$ cat config.mk
export PLATFORM = asap7
export DESIGN_NAME = byte_ram_port_arbiter
export DESIGN_NICKNAME = d
export VERILOG_FILES = /design/src/rtl/byte_ram_port_arbiter.sv
export SDC_FILE = /design/constraint.sdc
export NUM_CORES = 1
export LEC_CHECK = 0
export BUFFER_PORTS_ARGS = -buffer_cell BUFx3_ASAP7_75t_R
export CORE_ASPECT_RATIO = 1.25
export CORE_UTILIZATION = 50
export CORNER = BC
export DETAILED_ROUTE_END_ITERATION = 6
export GPL_ROUTABILITY_DRIVEN = 0
export GPL_TIMING_DRIVEN = 1
export PLACE_DENSITY = 0.79
export SYNTH_ARGS = -nofsm -noshare
export SYNTH_HDL_FRONTEND = slang
export SYNTH_SLANG_ARGS = --single-unit
$ cat constraint.sdc
# times in ps, capacitances in fF
create_clock -name clk -period 260 [get_ports clk]
set_clock_uncertainty 15 [all_clocks]
set_input_delay 13 -clock clk [delete_from_list [all_inputs] [get_ports clk]]
set_output_delay 13 -clock clk [all_outputs]
set_load 0.5 [all_outputs]
$ cat src/rtl/byte_ram_port_arbiter.sv
// ---------------------------------------------------------------------------
// byte_ram_port_arbiter
//
// Shares port 1 of a byte-wide dual-port RAM between two requesters
// (A = CPU load/store unit, B = program loader/debug). Each accepted byte,
// halfword or word access is serialised into one RAM byte access per cycle,
// least significant byte first, and finished with a single response pulse
// to the requester that owns it.
//
// Ports
//   clk, rst                  clock, synchronous active-high reset
//   a_valid/a_ready           requester A handshake (ready is combinational)
//   a_addr/a_we/a_size/a_wdata requester A request payload
//   a_resp_valid/a_rdata      requester A one-cycle completion + load data
//   b_*                       identical set for requester B
//   ram_addr/ram_wdata/ram_wenable  RAM port-1 drive
//   ram_rdata                 RAM port-1 read byte (combinational from ram_addr)
// ---------------------------------------------------------------------------
module byte_ram_port_arbiter #(
    parameter int ADDR_WIDTH = 12
) (
    input  logic                  clk,
    input  logic                  rst,

    input  logic                  a_valid,
    output logic                  a_ready,
    input  logic [ADDR_WIDTH-1:0] a_addr,
    input  logic                  a_we,
    input  logic [1:0]            a_size,
    input  logic [31:0]           a_wdata,
    output logic                  a_resp_valid,
    output logic [31:0]           a_rdata,

    input  logic                  b_valid,
    output logic                  b_ready,
    input  logic [ADDR_WIDTH-1:0] b_addr,
    input  logic                  b_we,
    input  logic [1:0]            b_size,
    input  logic [31:0]           b_wdata,
    output logic                  b_resp_valid,
    output logic [31:0]           b_rdata,

    output logic [ADDR_WIDTH-1:0] ram_addr,
    output logic [7:0]            ram_wdata,
    output logic                  ram_wenable,
    input  logic [7:0]            ram_rdata
);

    typedef enum logic [1:0] {
        S_IDLE   = 2'd0,
        S_ACCESS = 2'd1,
        S_DONE   = 2'd2
    } state_t;

    state_t                r_state;
    logic                  r_owner_b;       // 1 = current access belongs to B
    logic                  r_last_grant_b;  // 1 = B was granted most recently
    logic [ADDR_WIDTH-1:0] r_addr;
    logic                  r_we;
    logic [31:0]           r_wdata;
    logic [1:0]            r_last_idx;      // N-1 for the access in flight
    logic [1:0]            r_idx;
    logic [31:0]           r_acc;
    logic                  r_a_resp_valid;
    logic [31:0]           r_a_rdata;
    logic                  r_b_resp_valid;
    logic [31:0]           r_b_rdata;

    logic                  w_idle;
    logic                  w_access;
    logic                  w_grant_a;
    logic                  w_grant_b;
    logic [1:0]            w_req_size;
    logic [1:0]            w_req_last_idx;
    logic [7:0]            w_wbyte;
    logic [31:0]           w_acc_next;
    logic [31:0]           w_mask;
    logic [31:0]           w_resp_data;

    assign w_idle   = (r_state == S_IDLE);
    assign w_access = (r_state == S_ACCESS);

    // Round-robin only matters on a tie: the side that did not win last time
    // takes it. A lone requester is always granted.
    assign w_grant_a = a_valid & (~b_valid | r_last_grant_b);
    assign w_grant_b = b_valid & (~a_valid | ~r_last_grant_b);

    // Reset masks the handshake combinationally so nothing is accepted in the
    // reset cycle even though the state register has not yet been cleared.
    assign a_ready = w_idle & w_grant_a & ~rst;
    assign b_ready = w_idle & w_grant_b & ~rst;

    assign w_req_size     = b_ready ? b_size : a_size;
    assign w_req_last_idx = (w_req_size == 2'd0) ? 2'd0 :
                            (w_req_size == 2'd1) ? 2'd1 : 2'd3;

    // RAM drive: address wraps naturally through the ADDR_WIDTH-bit add.
    assign w_wbyte     = r_wdata[{r_idx, 3'b000} +: 8];
    assign ram_addr    = w_access ? (r_addr + ADDR_WIDTH'(r_idx)) : '0;
    assign ram_wdata   = (w_access & r_we) ? w_wbyte : 8'h00;
    // Forced low during reset so an abandoned store cannot write a partial
    // byte in the cycle where reset is asserted.
    assign ram_wenable = w_access & r_we & ~rst;

    // Accumulator with the current read byte merged in at position idx.
    // NOTE: every always_comb output gets a default first so no latch is
    // inferred; the indexed update then only overrides one byte.
    always_comb begin
        w_acc_next                      = r_acc;
        w_acc_next[{r_idx, 3'b000} +: 8] = ram_rdata;
    end

    assign w_mask = (r_last_idx == 2'd0) ? 32'h0000_00FF :
                    (r_last_idx == 2'd1) ? 32'h0000_FFFF : 32'hFFFF_FFFF;

    assign w_resp_data = r_we ? 32'h0 : (w_acc_next & w_mask);

    // NOTE: all state in this block is updated with non-blocking assignments
    // so every register samples the pre-edge values of the others.
    always_ff @(posedge clk) begin
        if (rst) begin
            r_state        <= S_IDLE;
            r_owner_b      <= 1'b0;
            r_last_grant_b <= 1'b1;
            r_addr         <= '0;
            r_we           <= 1'b0;
            r_wdata        <= 32'h0;
            r_last_idx     <= 2'd0;
            r_idx          <= 2'd0;
            r_acc          <= 32'h0;
            r_a_resp_valid <= 1'b0;
            r_a_rdata      <= 32'h0;
            r_b_resp_valid <= 1'b0;
            r_b_rdata      <= 32'h0;
        end else begin
            // Responses are single-cycle; they are only raised on the last
            // ACCESS edge and fall back to zero everywhere else.
            r_a_resp_valid <= 1'b0;
            r_a_rdata      <= 32'h0;
            r_b_resp_valid <= 1'b0;
            r_b_rdata      <= 32'h0;

            case (r_state)
                S_IDLE: begin
                    if (a_ready || b_ready) begin
                        r_owner_b      <= b_ready;
                        r_last_grant_b <= b_ready;
                        r_addr         <= b_ready ? b_addr  : a_addr;
                        r_we           <= b_ready ? b_we    : a_we;
                        r_wdata        <= b_ready ? b_wdata : a_wdata;
                        r_last_idx     <= w_req_last_idx;
                        r_idx          <= 2'd0;
                        r_acc          <= 32'h0;
                        r_state        <= S_ACCESS;
                    end
                end

                S_ACCESS: begin
                    if (!r_we) begin
                        r_acc <= w_acc_next;
                    end
                    if (r_idx == r_last_idx) begin
                        r_state <= S_DONE;
                        if (r_owner_b) begin
                            r_b_resp_valid <= 1'b1;
                            r_b_rdata      <= w_resp_data;
                        end else begin
                            r_a_resp_valid <= 1'b1;
                            r_a_rdata      <= w_resp_data;
                        end
                    end else begin
                        r_idx <= r_idx + 2'd1;
                    end
                end

                S_DONE: begin
                    r_state <= S_IDLE;
                end

                default: begin
                    r_state <= S_IDLE;
                end
            endcase
        end
    end

    assign a_resp_valid = r_a_resp_valid;
    assign a_rdata      = r_a_rdata;
    assign b_resp_valid = r_b_resp_valid;
    assign b_rdata      = r_b_rdata;

endmodule

$ cat asap7_excerpts/config.mk
# Excerpt of asap7/config.mk
# The design's config.mk overrides what is set with ?=.
export DONT_USE_CELLS          = *x1p*_ASAP7* *xp*_ASAP7*
export DONT_USE_CELLS          += SDF* ICG*
export IO_PLACER_H             ?= M4
export IO_PLACER_V             ?= M5
export MIN_ROUTING_LAYER       ?= M2
export MIN_CLK_ROUTING_LAYER   ?= M4
export MAX_ROUTING_LAYER       ?= M7
$ cat asap7_excerpts/tech.lef
# Excerpt of asap7/lef/asap7_tech_1x_201209.lef
LAYER M1
  TYPE ROUTING ;
  DIRECTION VERTICAL ;
  PITCH 0.036 ;
  WIDTH 0.018 ;
END M1
LAYER M2
  TYPE ROUTING ;
  DIRECTION HORIZONTAL ;
  WIDTH 0.018 ;
  PITCH 0.045 0.036 ;
END M2
LAYER M3
  TYPE ROUTING ;
  DIRECTION VERTICAL ;
  PITCH 0.036 ;
  WIDTH 0.018 ;
END M3
LAYER M4
  TYPE ROUTING ;
  DIRECTION HORIZONTAL ;
  PITCH 0.048 ;
  WIDTH 0.024 ;
END M4
LAYER M5
  TYPE ROUTING ;
  DIRECTION VERTICAL ;
  PITCH 0.048 ;
  WIDTH 0.024 ;
END M5
LAYER M6
  TYPE ROUTING ;
  DIRECTION HORIZONTAL ;
  PITCH 0.064 ;
  WIDTH 0.032 ;
END M6
LAYER M7
  TYPE ROUTING ;
  DIRECTION VERTICAL ;
  PITCH 0.064 ;
  WIDTH 0.032 ;
  TYPE ROUTING ;
  DIRECTION VERTICAL ;
END M7
# Excerpt of asap7/lef/asap7sc7p5t_28_R_1x_220121a.lef
SITE asap7sc7p5t
  CLASS CORE ;
  SIZE 0.054 BY 0.270 ;
END asap7sc7p5t
$ cat asap7_excerpts/setRC.tcl
# Excerpt of asap7/setRC.tcl
# Resistance in kohm and capacitance in fF, per um of wire. Final timing uses extracted values instead.
set_layer_rc -layer M2 -resistance 4.62311E-02 -capacitance 1.84542E-01
set_layer_rc -layer M3 -resistance 3.63251E-02 -capacitance 1.53955E-01
set_layer_rc -layer M4 -resistance 2.03083E-02 -capacitance 1.89434E-01
set_layer_rc -layer M5 -resistance 1.93005E-02 -capacitance 1.71593E-01
set_layer_rc -layer M6 -resistance 1.18619E-02 -capacitance 1.76146E-01
set_layer_rc -layer M7 -resistance 1.25311E-02 -capacitance 1.47030E-01
set_wire_rc -signal -resistance 3.23151E-02 -capacitance 1.73323E-01
set_wire_rc -clock -resistance 5.13971E-02 -capacitance 1.44549E-01
$ cat asap7_excerpts/cells.lib
/* An excerpt, not the whole library; the values are those that the flow read. Cells: for some kinds
   of gate, the type with the most total area after synthesis of the first run. It also covers part
   of the worst setup path after layout of the first run. Delay tables are given for some arcs of
   that path. Further tables are examples, with their first few index points only. Units and nominal
   conditions, the same in each file, are given once. Other cells, attributes and tables are
   omitted. */
/* asap7/lib/NLDM/asap7sc7p5t_INVBUF_RVT_FF_nldm_220122.lib.gz */
library (asap7sc7p5t_INVBUF_RVT_FF_nldm_211120) {
  delay_model : table_lookup;
  capacitive_load_unit (1,ff);
  leakage_power_unit : "1pW";
  time_unit : "1ps";
  voltage_unit : "1V";
  input_threshold_pct_fall : 50;
  input_threshold_pct_rise : 50;
  nom_temperature : 0;
  nom_voltage : 0.77;
  output_threshold_pct_fall : 50;
  output_threshold_pct_rise : 50;
  slew_lower_threshold_pct_fall : 10;
  slew_lower_threshold_pct_rise : 10;
  slew_upper_threshold_pct_fall : 90;
  slew_upper_threshold_pct_rise : 90;
  operating_conditions (PVT_0P77V_0C) {
    process : 1;
    temperature : 0;
    voltage : 0.77;
  }
  lu_table_template (delay_template_7x7_x1) {
    variable_1 : input_net_transition;
    variable_2 : total_output_net_capacitance;
  }
  cell (BUFx3_ASAP7_75t_R) {
    area : 0.08748;
    pin (Y) {
      direction : output;
      function : "A";
      timing () {
        related_pin : "A";
        timing_sense : positive_unate;
        timing_type : combinational;
        cell_fall (delay_template_7x7_x1) {
          index_1 ("5, 10, 20, 40, 80, 160, 320");
          index_2 ("1.44, 2.88, 5.76, 11.52, 23.04, 46.08, 92.16");
          values ( \
            "12.1753, 13.7857, 16.5021, 21.2998, 30.376, 48.2728, 83.9723", \
            "13.7892, 15.4008, 18.1104, 22.91, 31.9999, 49.9048, 85.5989", \
            "16.8735, 18.4813, 21.196, 26.0084, 35.091, 52.977, 88.6855", \
            "21.4569, 23.1935, 26.0286, 30.9357, 40.0614, 57.9568, 93.6266", \
            "27.9178, 29.7985, 32.795, 37.8172, 47.0131, 64.9496, 100.498", \
            "36.7644, 38.8452, 42.1467, 47.4446, 56.6964, 74.5096, 110.114", \
            "49.6091, 51.953, 55.6697, 61.3955, 71.0156, 88.8578, 124.479" \
          );
        }
      }
    }
    pin (A) {
      direction : input;
      capacitance : 0.693513;
    }
  }
}
/* asap7/lib/NLDM/asap7sc7p5t_OA_RVT_FF_nldm_211120.lib.gz */
library (asap7sc7p5t_OA_RVT_FF_nldm_211120) {
  cell (OA31x2_ASAP7_75t_R) {
    area : 0.2187;
    leakage_power () {
      value : 137.086;
    }
    pin (Y) {
      direction : output;
      function : "(A1 * B1) + (A2 * B1) + (A3 * B1)";
    }
    pin (A1) {
      direction : input;
      capacitance : 0.976859;
    }
    pin (A2) {
      direction : input;
      capacitance : 0.981166;
    }
    pin (A3) {
      direction : input;
      capacitance : 1.15869;
    }
    pin (B1) {
      direction : input;
      capacitance : 0.556164;
    }
  }
}
/* asap7/lib/NLDM/asap7sc7p5t_SIMPLE_RVT_FF_nldm_211120.lib.gz */
library (asap7sc7p5t_SIMPLE_RVT_FF_nldm_250407) {
  lu_table_template (delay_template_7x7) {
    variable_1 : input_net_transition;
    variable_2 : total_output_net_capacitance;
  }
  power_lut_template (power_template_7x7) {
    variable_1 : input_transition_time;
    variable_2 : total_output_net_capacitance;
  }
  cell (AND2x2_ASAP7_75t_R) {
    area : 0.08748;
    cell_leakage_power : 91.3895;
    leakage_power () {
      value : 91.3895;
    }
    pin (Y) {
      direction : output;
      function : "(A * B)";
      internal_power () {
        related_pin : "B";
        rise_power (power_template_7x7) {
          index_1 ("5, 10");
          index_2 ("1.44, 2.88");
          values ( \
            "0.577474, 0.596758", \
            "0.568742, 0.585598" \
          );
        }
      }
    }
    pin (A) {
      direction : input;
      capacitance : 0.565527;
    }
    pin (B) {
      direction : input;
      capacitance : 0.577011;
    }
  }
  cell (AND3x1_ASAP7_75t_R) {
    area : 0.08748;
    pin (Y) {
      direction : output;
      function : "(A * B * C)";
      timing () {
        related_pin : "B";
        timing_sense : positive_unate;
        timing_type : combinational;
        cell_fall (delay_template_7x7) {
          index_1 ("5, 10, 20, 40, 80, 160, 320");
          index_2 ("0.72, 1.44, 2.88, 5.76, 11.52, 23.04, 46.08");
          values ( \
            "10.8454, 12.7687, 16.2732, 23.0114, 36.3537, 62.9726, 116.187", \
            "12.4947, 14.4225, 17.9346, 24.6822, 38.0235, 64.6579, 117.846", \
            "15.1641, 17.1399, 20.6945, 27.4595, 40.8074, 67.4398, 120.656", \
            "18.8253, 20.8739, 24.4796, 31.3095, 44.6898, 71.3303, 124.556", \
            "23.7961, 25.9827, 29.6995, 36.5348, 49.9516, 76.6441, 129.84", \
            "30.5051, 32.9509, 36.8865, 43.797, 57.201, 83.882, 137.18", \
            "39.6131, 42.4419, 46.8065, 54.0405, 67.4472, 94.164, 147.423" \
          );
        }
      }
    }
    pin (A) {
      direction : input;
      capacitance : 0.653322;
    }
    pin (B) {
      direction : input;
      capacitance : 0.612447;
    }
    pin (C) {
      direction : input;
      capacitance : 0.645417;
    }
  }
}
/* asap7/lib/NLDM/asap7sc7p5t_SEQ_RVT_FF_nldm_220123.lib */
library (asap7sc7p5t_SEQ_RVT_FF_nldm_220123) {
  lu_table_template (delay_template_7x7) {
    variable_1 : input_net_transition;
    variable_2 : total_output_net_capacitance;
  }
  power_lut_template (passive_power_template_7x1) {
    variable_1 : input_transition_time;
  }
  cell (DFFHQNx1_ASAP7_75t_R) {
    area : 0.2916;
    leakage_power () {
      value : 150.698;
    }
    pin (QN) {
      direction : output;
      function : "IQN";
    }
    pin (CLK) {
      direction : input;
      capacitance : 0.52201;
      internal_power () {
        when : "(!D * !QN)";
        fall_power (passive_power_template_7x1) {
          index_1 ("5, 10, 20");
          values ( \
            "0.729938, 0.724046, 0.718802" \
          );
        }
      }
    }
    pin (D) {
      direction : input;
      capacitance : 0.62135;
    }
    ff (IQN,IQNN) {
      clocked_on : "CLK";
      next_state : "!D";
    }
  }
  cell (DFFHQNx2_ASAP7_75t_R) {
    area : 0.30618;
    pin (QN) {
      direction : output;
      function : "IQN";
      timing () {
        related_pin : "CLK";
        timing_sense : non_unate;
        timing_type : rising_edge;
        cell_fall (delay_template_7x7) {
          index_1 ("5, 10, 20, 40, 80, 160, 320");
          index_2 ("1.44, 2.88, 5.76, 11.52, 23.04, 46.08, 92.16");
          values ( \
            "39.9083, 43.9944, 50.5164, 60.307, 76.102, 104.324, 158.391", \
            "41.4538, 45.5373, 52.0612, 61.8517, 77.669, 105.848, 159.919", \
            "44.188, 48.2708, 54.794, 64.5851, 80.403, 108.583, 162.654", \
            "48.1432, 52.2227, 58.7419, 68.5314, 84.3531, 112.534, 166.609", \
            "53.3144, 57.3981, 63.9267, 73.7042, 89.5405, 117.754, 171.809", \
            "59.9845, 64.0592, 70.5744, 80.354, 96.1821, 124.364, 178.501", \
            "68.22, 72.2877, 78.7983, 88.5969, 104.403, 132.608, 186.727" \
          );
        }
      }
    }
    pin (CLK) {
      direction : input;
      capacitance : 0.521959;
    }
    pin (D) {
      direction : input;
      capacitance : 0.621553;
    }
    ff (IQN,IQNN) {
      clocked_on : "CLK";
      next_state : "!D";
    }
  }
}
After elaboration in Yosys (flattened, before gate mapping)
Cells that the tools add are included.

cells by class
  magnitude comparators = 0
  muxes and demuxes = 23
  eq/ne operators = 8
  $add $sub $neg = 3
  reductions and logical operators = 12
  multiply operators = 0
  div/mod/pow operators = 0
  bitwise logic cells = 18
  shift operators = 3

operator list
  kind                                                  number
  2-to-1 mux 32 bit                                     6
  one-hot mux 32 bit (2 select lines)                   1
  AND 32 bit                                            1
  bitwise mux 32 bit                                    1
  variable shift 8 x 7 -> 32 bit, first input constant  1
  variable part select 32 x 6 -> 8 bit                  1
  variable part select 8 x 7 -> 32 bit                  1
  2-to-1 mux 12 bit                                     2
  2-to-1 mux 2 bit                                      7
  adder 12 x 2 -> 12 bit                                1
  AND 1 bit                                             8
  2-to-1 mux 8 bit                                      1
  one-hot mux 2 bit (2 select lines)                    2
  OR reduction 4 bit                                    2
  negator 5 -> 7 bit                                    1
  NOT 1 bit                                             7
  == test 2 x 1 -> 1 bit, second input constant         3
  logical NOT 2 bit                                     3
  AND reduction 3 bit                                   2
  != test 2 x 1 -> 1 bit, second input constant         2
  != test 2 bit, second input constant                  2
  AND reduction 2 bit                                   2
  2-to-1 mux 1 bit                                      3
  OR reduction 3 bit                                    1
  5 further kinds                                       6

storage, ports and cells
  latch bits = 0
  memories kept = 0
  input bits = 106
  bits in read-only memories = 0
  output and inout port bits = 89
  memory bits (writable) = 0
  logic and storage cells = 80
  flip-flop bits (word level) = 151

Logic depth before layout (Yosys ltp)
Gate-level depths: netlist of the first run.

  word-level depth = 9
  depth in mapped cells = 10
  mapped depth without buffers = 6

Least setup slack after synthesis of the first run
Ideal clock, no wire load.

  kind = register to output
  start = register r_idx[0]
  end = output ram_addr[7]
  arrival time = 251.3 ps
  required time = 232.0 ps
  slack = -19.3 ps
  cell stages (with the launch flop) = 11
  path buffers = 4
  path through = DFFHQNx1 > BUFx6f > BUFx2 > BUFx2 > OR2x2 > FAx1 > INVx1 > OR4x1 > BUFx2 > XOR2x2 > AND2x2

between the ends
  longest elaborated chain between the ends = 2

ends and longest elaborated chain
  what                    RTL line  source
  start, declared         62        logic [1:0] r_idx;
  start signal, assigned  172       r_idx <= r_idx + 2'd1;
  adder 12 x 2 -> 12 bit  99        assign ram_addr = w_access ? (r_addr + ADDR_WIDTH'(r_idx)) : '0;
  2-to-1 mux 12 bit       99
  end, declared           43        output logic [ADDR_WIDTH-1:0] ram_addr,

Every way passes these cells.

Worst setup path after layout of the first run
  start = register r_idx[0]
  end = output ram_addr[9]

Same word-level chain as after synthesis.

Use of the excerpt's cells after synthesis of the first run
instances and area
  library cell      number  total area (sq um)
  DFFHQNx1          151     44.032
  AND2x2            140     12.247
  OA31x2            46      10.060
  AND3x1            61      5.336
  BUFx3             8       0.700
  other types (26)  471     42.399
  total             877     114.774

Cell delays on the worst setup path of the routed design of the first run
With extracted wires. A load is pins plus wire; the timer also models wire resistance, so a delay can differ from the table's value at that load.

launch
  kind = register to output
  clock arrival at the launching flip-flop = 62.1 ps

arc by arc
  library cell  pins     transitions  input wire delay (ps)  input transition (ps)  load capacitance (fF)  cell delay (ps)
  DFFHQNx2      CLK->QN  rise->fall   0.0                    12.2                   1.54                   42.3
  OR2x2         A->Y     fall->fall   0.1                    16.3                   2.14                   20.3
  FAx1          A->CON   fall->rise   0.1                    9.9                    1.72                   20.6
  INVx1         A->Y     rise->fall   0.2                    37.9                   3.18                   19.0
  OR4x2         C->Y     fall->fall   0.3                    24.6                   4.97                   41.3
  OR3x1         C->Y     fall->fall   0.5                    22.7                   2.24                   27.5
  AND3x1        B->Y     fall->fall   0.2                    17.0                   0.86                   14.7
  BUFx3         A->Y     fall->fall   0.1                    7.8                    0.73                   12.3

end of the path
  arrival time = 261.7 ps
  required time = 232.0 ps
  slack = -29.7 ps

==> flow_metrics.env, run 1 <==
export IMPL_regArea_sq_um=44.1
export IMPL_timing_rr_end="r_last_idx[0]$_SDFFE_PP0P_"
export IMPL_relSlewSlack_pct=70.7
export IMPL_cp_required_ps=232
export IMPL_drt_iter0_markers=202
export IMPL_violations="setup timing"
export IMPL_cts_buffers=17
export IMPL_holdWs_ps=2.80
export IMPL_design_area_sq_um=167
export IMPL_cpPeakStageDelay_ps=42
export IMPL_yosysTopAreaCell="DFFHQNx1"
export IMPL_htree_levels=4
export IMPL_synth_area_leaders="DFFHQNx1 38%, AND2x2 11%, OA31x2 8.8%"
export IMPL_first_pass_iters=4
export IMPL_syn_avg_cell_area_sq_um=0.131
export IMPL_post_synth_top_count_cell="DFFHQNx1"
export IMPL_start_kind="flop"
export IMPL_rsz0062_at_grt="yes"
export IMPL_cp_arrival_ps=262
export IMPL_insertion_delay_ps=65
export IMPL_critPathBufInv=2
export IMPL_vdd_drop_max_mv=6.49
export IMPL_critPathCaptureType="output port"
export IMPL_use_m2_pct=21.2
export IMPL_slew_viol_final=0
export IMPL_multi_input_area_sq_um=60.9
export IMPL_ys_async_sr_fraction_pct=0
export IMPL_crit_path_max_fanout=5
export IMPL_r2r_setup_slack_ps=6
export IMPL_ant_nets=0
export IMPL_portBuffers=194
export IMPL_synth_seq_cells=151
export IMPL_r2r_cells=10
export IMPL_layout_min_cycle_time_ps=290
export IMPL_grtUsagem4_pct=4.59
export IMPL_nets=1536
export IMPL_use_m3_pct=24.9
export IMPL_ios=195
export IMPL_path_delay_family="simple AND/OR/NAND/NOR gates"
export IMPL_synth_nets=984
export IMPL_grt_use_total_pct=11.3
export IMPL_synth_top_area_share_pct=38.4
export IMPL_clock_sinks=151
export IMPL_die_x_um=15.6
export IMPL_core_sq_um=226
export IMPL_ys_warnings_count=1
export IMPL_diodes=0
export IMPL_root_buffer="BUFx4"
export IMPL_max_freq_ghz=3.45
export IMPL_drc=0
export IMPL_min_path_type="in -> reg"
export IMPL_p_leak_nw=115
export IMPL_grt_pass1_vias=8955
export IMPL_finalWorstSetupSlack_ps=-29.7
export IMPL_wire_per_inst_um=2.17
export IMPL_dieArea_sq_um=295
export IMPL_hpwl_mm=1.70
export IMPL_row_count=62
export IMPL_p_per_area_nw_per_um2=15400
export IMPL_crit_chain="OR2x2 -> FAx1 -> INVx1 -> OR4x2 -> OR3x1 -> AND3x1 -> BUFx3"
export IMPL_fin_setup_tns_ps=-184
export IMPL_worstMarginPinSlew_ps=93.7
export IMPL_fin_crit_sh_pct=111
export IMPL_cp_depth=7
export IMPL_netlist_area_sq_um=115
export IMPL_start_util_pct=50.8
export IMPL_synthFlopType="DFFHQNx1"
export IMPL_clockBufferDepth=2
export IMPL_clk_pin_slew_ps=12
export IMPL_die_height_um=18.9
export IMPL_cp_endpoint="ram_addr[9]"
export IMPL_grt_pass1_wl_mm=4.33
export IMPL_finalSetupViolations=10
export IMPL_ys_seq_area_share_pct=38.4
export IMPL_dpl_cell_area_sq_um=133
export IMPL_critical_path_class="reg -> out"
export IMPL_gr_total_overflow=0
export IMPL_synth_common_cells="151 x DFFHQNx1, 140 x AND2x2, 113 x INVx1, 71 x AOI21x1, 61 x AND3x1"
export IMPL_top_usage_layer="M3"
export IMPL_rr_startpoint="r_state[1]$_SDFFE_PP0P_"
export IMPL_tritoncts="done"
export IMPL_cp_startpoint="r_idx[0]$_SDFFE_PP0P_"
export IMPL_cap_violations=0
export IMPL_drive_gt1_share_pct=64.9
export IMPL_timing_final_hold_violations=0
export IMPL_viasPerCell=6.64
export IMPL_grt_max_degree=48
export IMPL_routed_wl_mm=3.40
export IMPL_routed_via_count=10397
export IMPL_outcome="finished, violations left"
export IMPL_critical_path_slowest_cell="DFFHQNx2"
export IMPL_synth_cell_types=31
export IMPL_synthToLayoutAreaGrowth_pct=45.9
export IMPL_post_route_util_pct=74.1
export IMPL_nFillCells=890
export IMPL_netlist_instances=877
through the flow:
step / total power [mW] / std cells / setup slack [ps]
after global placement: 1.47 / 1155 / 13.2
after CTS: 2.48 / 1436 / -28.3
after global routing: 2.62 / 1566 / -35.9
after detailed placement: 1.48 / 1155 / 12.9
after floorplan: 1.38 / 877 / 0.724
final: 2.58 / 1566 / -29.7
logic make-up (layout without fill, tap and decap cells):
logic type / count (synthesis) / count (layout) / share of synthesized area, %
compound gates: 222 / 223 / 26.0
flops: 151 / 151 / 38.4
buf+inv: 180 / 743 / 9.04
xor+xnor: 4 / 4 / 0.584
fa+ha+maj: 1 / 1 / 0.178
simple gates: 319 / 320 / 25.8
per-layer routing:
metal	share of wire [%]	wire, um
M7	0	0
M6	0	0
M5	5.5	188
M4	11	381
M3	54	1850
M2	29	982
power by group:
group | internal [mW] | total, mW | switching, mW
registers | 0.944 | 0.985 | 0.0402
clock network | 0.562 | 0.926 | 0.363
logic | 0.357 | 0.665 | 0.309
total | 1.86 | 2.58 | 0.712
area by class of cell:
| class | instances | share of cell area [%] |
|---|---|---|
| sequential | 151 | 26.3 |
| multi-input combinational | 548 | 36.4 |
| tap | 124 | 2.16 |
| inverter | 113 | 2.97 |
| clock inverter | 7 | 0.366 |
| clock buffer | 25 | 3.04 |
| timing repair buffer | 598 | 28.8 |
worst min-delay path: stages:
cell,delay (ps)
BUFx2,11
BUFx3,16
AND5x1,32
OR3x1,14
NAND2x1,5
placed cells by master (no fill, tap or decap), drive strengths merged:
master,instances
XOR2,2
NOR2,6
OR3,35
AO21,4
DFFHQN,151
AND5,2
OAI21,22
AND2,160
AND4,2
AOI21,71
AO211,2
OA21,50
AND3,61
OA31,46
OA211,18
BUF,623
NAND2,29
OR4,4
FA,1
NOR3,2
XNOR2,2
AO32,10
INV,120
NAND3,1
OR2,18
worst min path at each step:
stage | from | endpoint | slack (ps) | cells past startpoint
floorplan | a_size[1] | r_last_idx[0]$_SDFFE_PP0P_ | 15 | 3
global placement | b_wdata[6] | r_wdata[6]$_SDFFE_PP0P_ | 28 | 3
detailed placement | b_wdata[8] | r_wdata[8]$_SDFFE_PP0P_ | 28 | 3
CTS | a_wdata[8] | r_wdata[8]$_SDFFE_PP0P_ | -27 | 4
global route | a_valid | r_owner_b$_SDFFE_PP0P_ | 0.7 | 5
finish | a_valid | r_owner_b$_SDFFE_PP0P_ | 3 | 5
sequential cells by signal (all words and copies together) (netlist names):
| name | count |
|---|---|
| r_we | 1 |
| r_owner_b | 1 |
| r_last_idx | 2 |
| r_last_grant_b | 1 |
| b_rdata | 32 |
| r_acc | 32 |
| a_resp_valid | 1 |
| a_rdata | 32 |
| r_wdata | 32 |
| r_addr | 12 |
| r_state | 2 |
| r_idx | 2 |
| b_resp_valid | 1 |
what timing repair did:
item | in CTS | in global routing
cloned | 2 | 4
hold buffers | 241 | 125
setup buffers | 6 | 1
hold endpoints to repair | 142 | 42
pin swaps | 5 | 5
gates resized for setup | 9 | 9
endpoints found under the setup margin | 18 | 20
No activity file was read; power rests on OpenSTA's default activity.
==> inputs of run 2 (changes only) <==
--- a/config.mk
+++ b/config.mk
@@ -6,8 +6,10 @@
 export NUM_CORES = 1
 export LEC_CHECK = 0
 export BUFFER_PORTS_ARGS = -buffer_cell BUFx3_ASAP7_75t_R
+export CELL_PAD_IN_SITES_DETAIL_PLACEMENT = 1
+export CELL_PAD_IN_SITES_GLOBAL_PLACEMENT = 1
 export CORE_ASPECT_RATIO = 1.25
-export CORE_UTILIZATION = 50
+export CORE_UTILIZATION = 39
 export CORNER = BC
 export DETAILED_ROUTE_END_ITERATION = 6
 export GPL_ROUTABILITY_DRIVEN = 0
==> run 2 against run 1 <==
  * The run still ends with setup timing unresolved
  * Hold slack improved by 2.8 ps
  * Sequential power about the same
  * Largest cell class unchanged
  * Largest power group unchanged
  * Critical path depth unchanged
==> flow_metrics.env, run 2 (same netlist as run 1, synthesis figures left out) <==
export IMPL_rsz0062_at_grt="yes"
export IMPL_root_buffer="BUFx4"
export IMPL_seq_power_share_pct=37.4
export IMPL_pwr_share_comb_pct=25.5
export IMPL_max_freq_ghz=3.43
export IMPL_p_int_mw=1.92
export IMPL_synthToLayoutAreaGrowth_pct=46.4
export IMPL_most_common_layout_cells="370 x BUFx2, 214 x BUFx3, 148 x DFFHQNx1"
export IMPL_cp_required_ps=232
export IMPL_cp_arrival_ps=264
export IMPL_routed_wl_mm=3.74
export IMPL_power_switching_mw=0.715
export IMPL_post_layout_nonfiller_instances=1582
export IMPL_clock_sinks=151
export IMPL_rr_startpoint="r_state[0]$_SDFFE_PP0P_"
export IMPL_finalSetupViolations=8
export IMPL_fin_crit_sh_pct=112
export IMPL_cts_buffers=17
export IMPL_clk_pin_slew_ps=12
export IMPL_drive_gt1_share_pct=65.0
export IMPL_cap_violations=0
export IMPL_slew_viol_final=0
export IMPL_grt_pass1_vias=9367
export IMPL_vdd_drop_max_mv=6.65
export IMPL_critical_path_class="reg -> out"
export IMPL_viasPerCell=6.41
export IMPL_violations="setup timing"
export IMPL_cp_startpoint="r_idx[0]$_SDFFE_PP0P_"
export IMPL_insertion_delay_ps=65
export IMPL_min_from="a_addr[4]"
export IMPL_start_util_pct=39.7
export IMPL_pre_cts_ws_ps=10.5
export IMPL_nFillCells=2175
export IMPL_core_sq_um=289
export IMPL_row_count=70
export IMPL_timing_final_hold_violations=0
export IMPL_pwr_share_clk_pct=37.1
export IMPL_drt_iter0_markers=187
export IMPL_diodes=0
export IMPL_grt_pass1_wl_mm=4.91
export IMPL_grt_max_degree=49
export IMPL_die_x_um=17.3
export IMPL_p_per_area_nw_per_um2=15700
export IMPL_ant_nets=0
export IMPL_tritoncts="done"
export IMPL_design_area_sq_um=168
export IMPL_wire_per_inst_um=2.36
export IMPL_relSlewSlack_pct=71.0
export IMPL_hpwl_mm=1.97
export IMPL_critPathCaptureType="output port"
export IMPL_die_height_um=21.2
export IMPL_dieArea_sq_um=367
export IMPL_start_kind="flop"
export IMPL_crit_path_max_fanout=5
export IMPL_layout_commonest_cell="BUFx2"
export IMPL_fin_setup_tns_ps=-190
export IMPL_nets=1537
export IMPL_p_sw_share_pct=27.1
export IMPL_grt_use_total_pct=10.6
export IMPL_gr_total_overflow=0
export IMPL_htree_levels=4
export IMPL_outcome="finished, violations left"
export IMPL_clockBufferDepth=2
export IMPL_finalWorstSetupSlack_ps=-31.7
export IMPL_portBuffers=194
export IMPL_layout_min_cycle_time_ps=292
export IMPL_holdWs_ps=5.60
export IMPL_routed_via_count=10146
export IMPL_worstMarginPinSlew_ps=92.7
export IMPL_first_pass_iters=4
export IMPL_min_path_type="in -> reg"
export IMPL_dpl_cell_area_sq_um=133
export IMPL_drc=0
export IMPL_ios=195
export IMPL_p_leak_nw=116
export IMPL_numPlacedInstances=1168
-- run 2: cell types whose count changed in the layout (fill, tap and decap cells not counted), moves of 2 or more --
cell / previous run / this run
BUFx3: 216 / 214
BUFx2: 368 / 370
BUFx6f: 10 / 8
BUFx4: 3 / 5
-- run 2: worst paths after layout --
check	end	slack (ps)	cells past startpoint
min reg2reg	r_acc[31]$_SDFFE_PP0P_	32	2
max	ram_addr[9]	-32	7
min	r_addr[4]$_SDFFE_PP0P_	6	6
max reg2reg	r_addr[8]$_SDFFE_PP0P_	4	9
-- run 2: final cells by class --
class / instances / area, sq um / area share, %
clock buffer: 24 / 5.45 / 3.25
sequential: 151 / 44.1 / 26.2
tap: 140 / 4.08 / 2.43
inverter: 113 / 4.97 / 2.96
timing repair buffer: 600 / 48.2 / 28.7
multi-input combinational: 547 / 60.6 / 36.1
clock inverter: 7 / 0.569 / 0.338
-- run 2: power by group through the flow --
stage / registers (mW) / clock network, mW / logic [mW]
6_report: 0.985 / 0.978 / 0.671
5_1_grt: 0.986 / 1.01 / 0.693
4_1_cts: 0.983 / 0.981 / 0.586
3_5_place_dp: 1.01 / 0 / 0.474
3_3_place_gp: 1.01 / 0 / 0.470
2_1_floorplan: 1.00 / 0 / 0.380
-- run 2: per-layer routing --
metal / wire [um] / GRT usage [%] / up-vias
M3: 2110 / 24.9 / 548
M7: 0 / 0 / -
M2: 1200 / 18.7 / 5483
M6: 0 / 0 / 0
M4: 270 / 3.67 / 129
M5: 165 / 3.66 / 0
M1: - / - / 3986
-- run 2: through the flow --
step           total power, mW  utilization (%)
2_1_floorplan             1.38                -
3_3_place_gp              1.48             46.1
3_5_place_dp              1.48             46.1
4_1_cts                   2.55             54.7
5_1_grt                   2.69             58.2
6_report                  2.63             58.2
-- run 2: critical path, stage by stage, from the launching register on --
cell	delay, ps
DFFHQNx2	42
OR2x2	20
FAx1	22
INVx1	23
OR4x2	42
OR3x1	26
AND3x1	14
BUFx3	12
-- run 2: timing repair --
action,4_1_cts,5_1_grt
pin swaps,3,3
setup buffers,4,4
cloned,4,3
setup endpoints to repair,19,21
hold endpoints to repair,148,43
hold buffers,243,126
gates resized for setup,16,5
==> inputs of run 3 (changes only) <==
--- a/config.mk
+++ b/config.mk
@@ -5,6 +5,7 @@
 export SDC_FILE = /design/constraint.sdc
 export NUM_CORES = 1
 export LEC_CHECK = 0
+export ABC_AREA = 1
 export BUFFER_PORTS_ARGS = -buffer_cell BUFx3_ASAP7_75t_R
 export CELL_PAD_IN_SITES_DETAIL_PLACEMENT = 1
 export CELL_PAD_IN_SITES_GLOBAL_PLACEMENT = 1
@@ -14,7 +15,7 @@
 export DETAILED_ROUTE_END_ITERATION = 6
 export GPL_ROUTABILITY_DRIVEN = 0
 export GPL_TIMING_DRIVEN = 1
-export PLACE_DENSITY = 0.79
+export PLACE_DENSITY = 0.8
 export SYNTH_ARGS = -nofsm -noshare
 export SYNTH_HDL_FRONTEND = slang
 export SYNTH_SLANG_ARGS = --single-unit
==> run 3 against run 2 <==
  * The flow still finishes with violations (setup timing)
  * Register-to-register slack about the same
  * Fmax decreased by 4.4%
  * Non-clock buffer count stayed put
  * Design area increased by 3.5%
  * Wire length is 1.8% higher
  * Largest power group unchanged
==> flow_metrics.env, run 3 <==
export IMPL_grt_use_total_pct=10.8
export IMPL_violations="setup timing"
export IMPL_relSlewSlack_pct=56.1
export IMPL_cap_violations=0
export IMPL_nets=1664
export IMPL_cpPeakStageDelay_ps=44
export IMPL_routed_via_count=10869
export IMPL_hold_path_end="r_addr[4]$_SDFFE_PP0P_"
export IMPL_syn_avg_cell_area_sq_um=0.119
export IMPL_fin_crit_sh_pct=117
export IMPL_synth_nets=1112
export IMPL_min_path_type="in -> reg"
export IMPL_die_height_um=21.6
export IMPL_slew_viol_final=0
export IMPL_drt_iter0_markers=173
export IMPL_p_leak_nw=117
export IMPL_grt_pass1_wl_mm=5.27
export IMPL_r2r_cells=9
export IMPL_first_pass_iters=3
export IMPL_synth_common_cells="151 x DFFHQNx1, 151 x INVx1, 115 x OAI21x1, 114 x NOR2x1, 92 x NAND2x1"
export IMPL_synthToLayoutAreaGrowth_pct=44.9
export IMPL_portBuffers=194
export IMPL_most_common_layout_cells="360 x BUFx2, 219 x BUFx3, 150 x DFFHQNx1"
export IMPL_ant_nets=0
export IMPL_drive_gt1_share_pct=49.0
export IMPL_hpwl_mm=2.07
export IMPL_ys_async_sr_fraction_pct=0
export IMPL_insertion_delay_ps=63
export IMPL_root_buffer="BUFx4"
export IMPL_netlist_area_sq_um=120
export IMPL_max_freq_ghz=3.28
export IMPL_core_sq_um=303
export IMPL_row_count=72
export IMPL_synth_seq_cells=151
export IMPL_synth_top_area_share_pct=36.7
export IMPL_timing_final_hold_violations=0
export IMPL_outcome="finished, violations left"
export IMPL_finalSetupViolations=14
export IMPL_crit_path_max_fanout=4
export IMPL_dieArea_sq_um=382
export IMPL_diodes=0
export IMPL_timing_rr_end="r_wdata[11]$_SDFFE_PP0P_"
export IMPL_htree_levels=4
export IMPL_start_util_pct=39.5
export IMPL_post_route_util_pct=57.3
export IMPL_die_x_um=17.7
export IMPL_nFillCells=2370
export IMPL_min_from="a_addr[4]"
export IMPL_ys_seq_area_share_pct=36.7
export IMPL_synth_area_leaders="DFFHQNx1 37%, OAI21x1 11%, NOR2x1 8.3%"
export IMPL_cp_required_ps=232
export IMPL_rr_startpoint="r_state[1]$_SDFFE_PP0P_"
export IMPL_cts_buffers=17
export IMPL_r2r_setup_slack_ps=3
export IMPL_cp_arrival_ps=277
export IMPL_grt_pass1_vias=10282
export IMPL_yosysTopAreaCell="DFFHQNx1"
export IMPL_drc=0
export IMPL_crit_chain="INVx2 -> NAND2x2 -> FAx1 -> INVx1 -> NOR2x1 -> INVx1 -> NOR2x1 -> BUFx3 -> INVx2 -> NAND2x1 -> AND3x1 -> BUFx3"
export IMPL_clockBufferDepth=2
export IMPL_ios=195
export IMPL_worstMarginPinSlew_ps=141
export IMPL_routed_wl_mm=3.81
export IMPL_pre_cts_ws_ps=10.8
export IMPL_critical_path_slowest_cell="DFFHQNx2"
export IMPL_critical_path_class="reg -> out"
export IMPL_gr_total_overflow=0
export IMPL_clock_sinks=151
export IMPL_wire_per_inst_um=2.22
export IMPL_start_kind="flop"
export IMPL_finalWorstSetupSlack_ps=-45.1
export IMPL_layout_commonest_cell="BUFx2"
export IMPL_synthFlopType="DFFHQNx1"
export IMPL_viasPerCell=6.34
export IMPL_rsz0062_at_grt="yes"
export IMPL_ys_warnings_count=1
export IMPL_hold_path_depth=7
export IMPL_vdd_drop_max_mv=5.90
export IMPL_critPathCaptureType="output port"
export IMPL_p_per_area_nw_per_um2=13500
export IMPL_netlist_instances=1005
export IMPL_tritoncts="done"
export IMPL_synth_cell_types=27
export IMPL_grt_max_degree=52
export IMPL_layout_min_cycle_time_ps=305
export IMPL_clk_pin_slew_ps=12
[run 3: changes by cell type after synthesis, moves of 21 or more]
cell | before | now
AND3x1 | 61 | 82
NAND2x1 | 29 | 92
OR3x1 | 35 | 1
NOR2x1 | 6 | 114
OA31x2 | 46 | 0
OAI21x1 | 22 | 115
AND2x2 | 140 | 57
INVx1 | 113 | 151
[run 3: per-stage QoR]
stage          total power [mW]  TNS (ps)  hold slack, ps  cells  cell area, sq um
2_1_floorplan              1.29         0            4.89   1005               120
3_3_place_gp               1.38         0            24.1   1303               139
3_5_place_dp               1.38         0            24.8   1303               139
4_1_cts                    2.29      -323           -27.1   1608               165
5_1_grt                    2.40      -490          -0.958   1714               174
6_report                   2.35      -329           0.897   1714               174
[run 3: cells by family (layout without fill, tap and decap cells)]
logic type      Yosys count  count (layout)  synth area share [%]
flops                   151             151                  36.7
buf+inv                 226             789                  10.5
fa+ha+maj                 1               1                 0.170
xor+xnor                  2               2                 0.267
simple gates            363             365                  27.2
compound gates          262             262                  25.2
[run 3: final cells by class]
| cell class | count | area [sq um] | area share, % |
|---|---|---|---|
| Clock buffer | 21 | 3.91 | 2.25 |
| Clock inverter | 11 | 1.49 | 0.856 |
| Inverter | 157 | 7.09 | 4.08 |
| Multi-Input combinational cell | 630 | 64.3 | 37.0 |
| Sequential cell | 151 | 44.0 | 25.3 |
| Tap cell | 144 | 4.20 | 2.42 |
| Timing Repair Buffer | 600 | 48.8 | 28.1 |
[run 3: what timing repair did]
item / CTS / global route
pin swaps: 5 / 3
setup buffers: 4 / 14
setup endpoints to repair: 20 / 52
gates cloned: 0 / 3
gates resized for setup: 15 / 20
hold endpoints to repair: 151 / 60
hold buffers: 269 / 89
[run 3: worst max path at each step]
stage	slack (ps)	endpoint	cells past startpoint	start
finish	-45	ram_addr[5]	12	r_idx[0]$_SDFFE_PP0P_
global route	-55	ram_addr[5]	12	r_idx[0]$_SDFFE_PP0P_
CTS	-39	ram_addr[11]	12	r_addr[0]$_SDFFE_PP0P_
detailed placement	11	ram_addr[9]	12	r_addr[0]$_SDFFE_PP0P_
global placement	15	ram_addr[9]	12	r_addr[0]$_SDFFE_PP0P_
floorplan	1	ram_addr[9]	12	r_idx[0]$_SDFFE_PP0P_
[run 3: layer usage]
metal	vias to the layer above	track usage [%]	routed length, um
M6	0	0	0
M4	126	3.27	253
M7	-	0	0
M2	5901	20.3	1290
M1	4282	-	-
M3	560	25.2	2110
M5	0	3.29	153
[run 3: where the power goes]
part / leakage, nW / switching, mW / internal (mW)
clock: 4.49 / 0.387 / 0.443
combinational: 88.0 / 0.311 / 0.266
sequential: 24.8 / 0.0171 / 0.921
[run 3: critical path: cells and delay by family, from the launching register on]
family,cells,cell delay (ps)
buffers and inverters,6,80
AND/OR/NAND/NOR,5,67
flip-flops,1,44
adder cells (fa/ha/maj),1,20
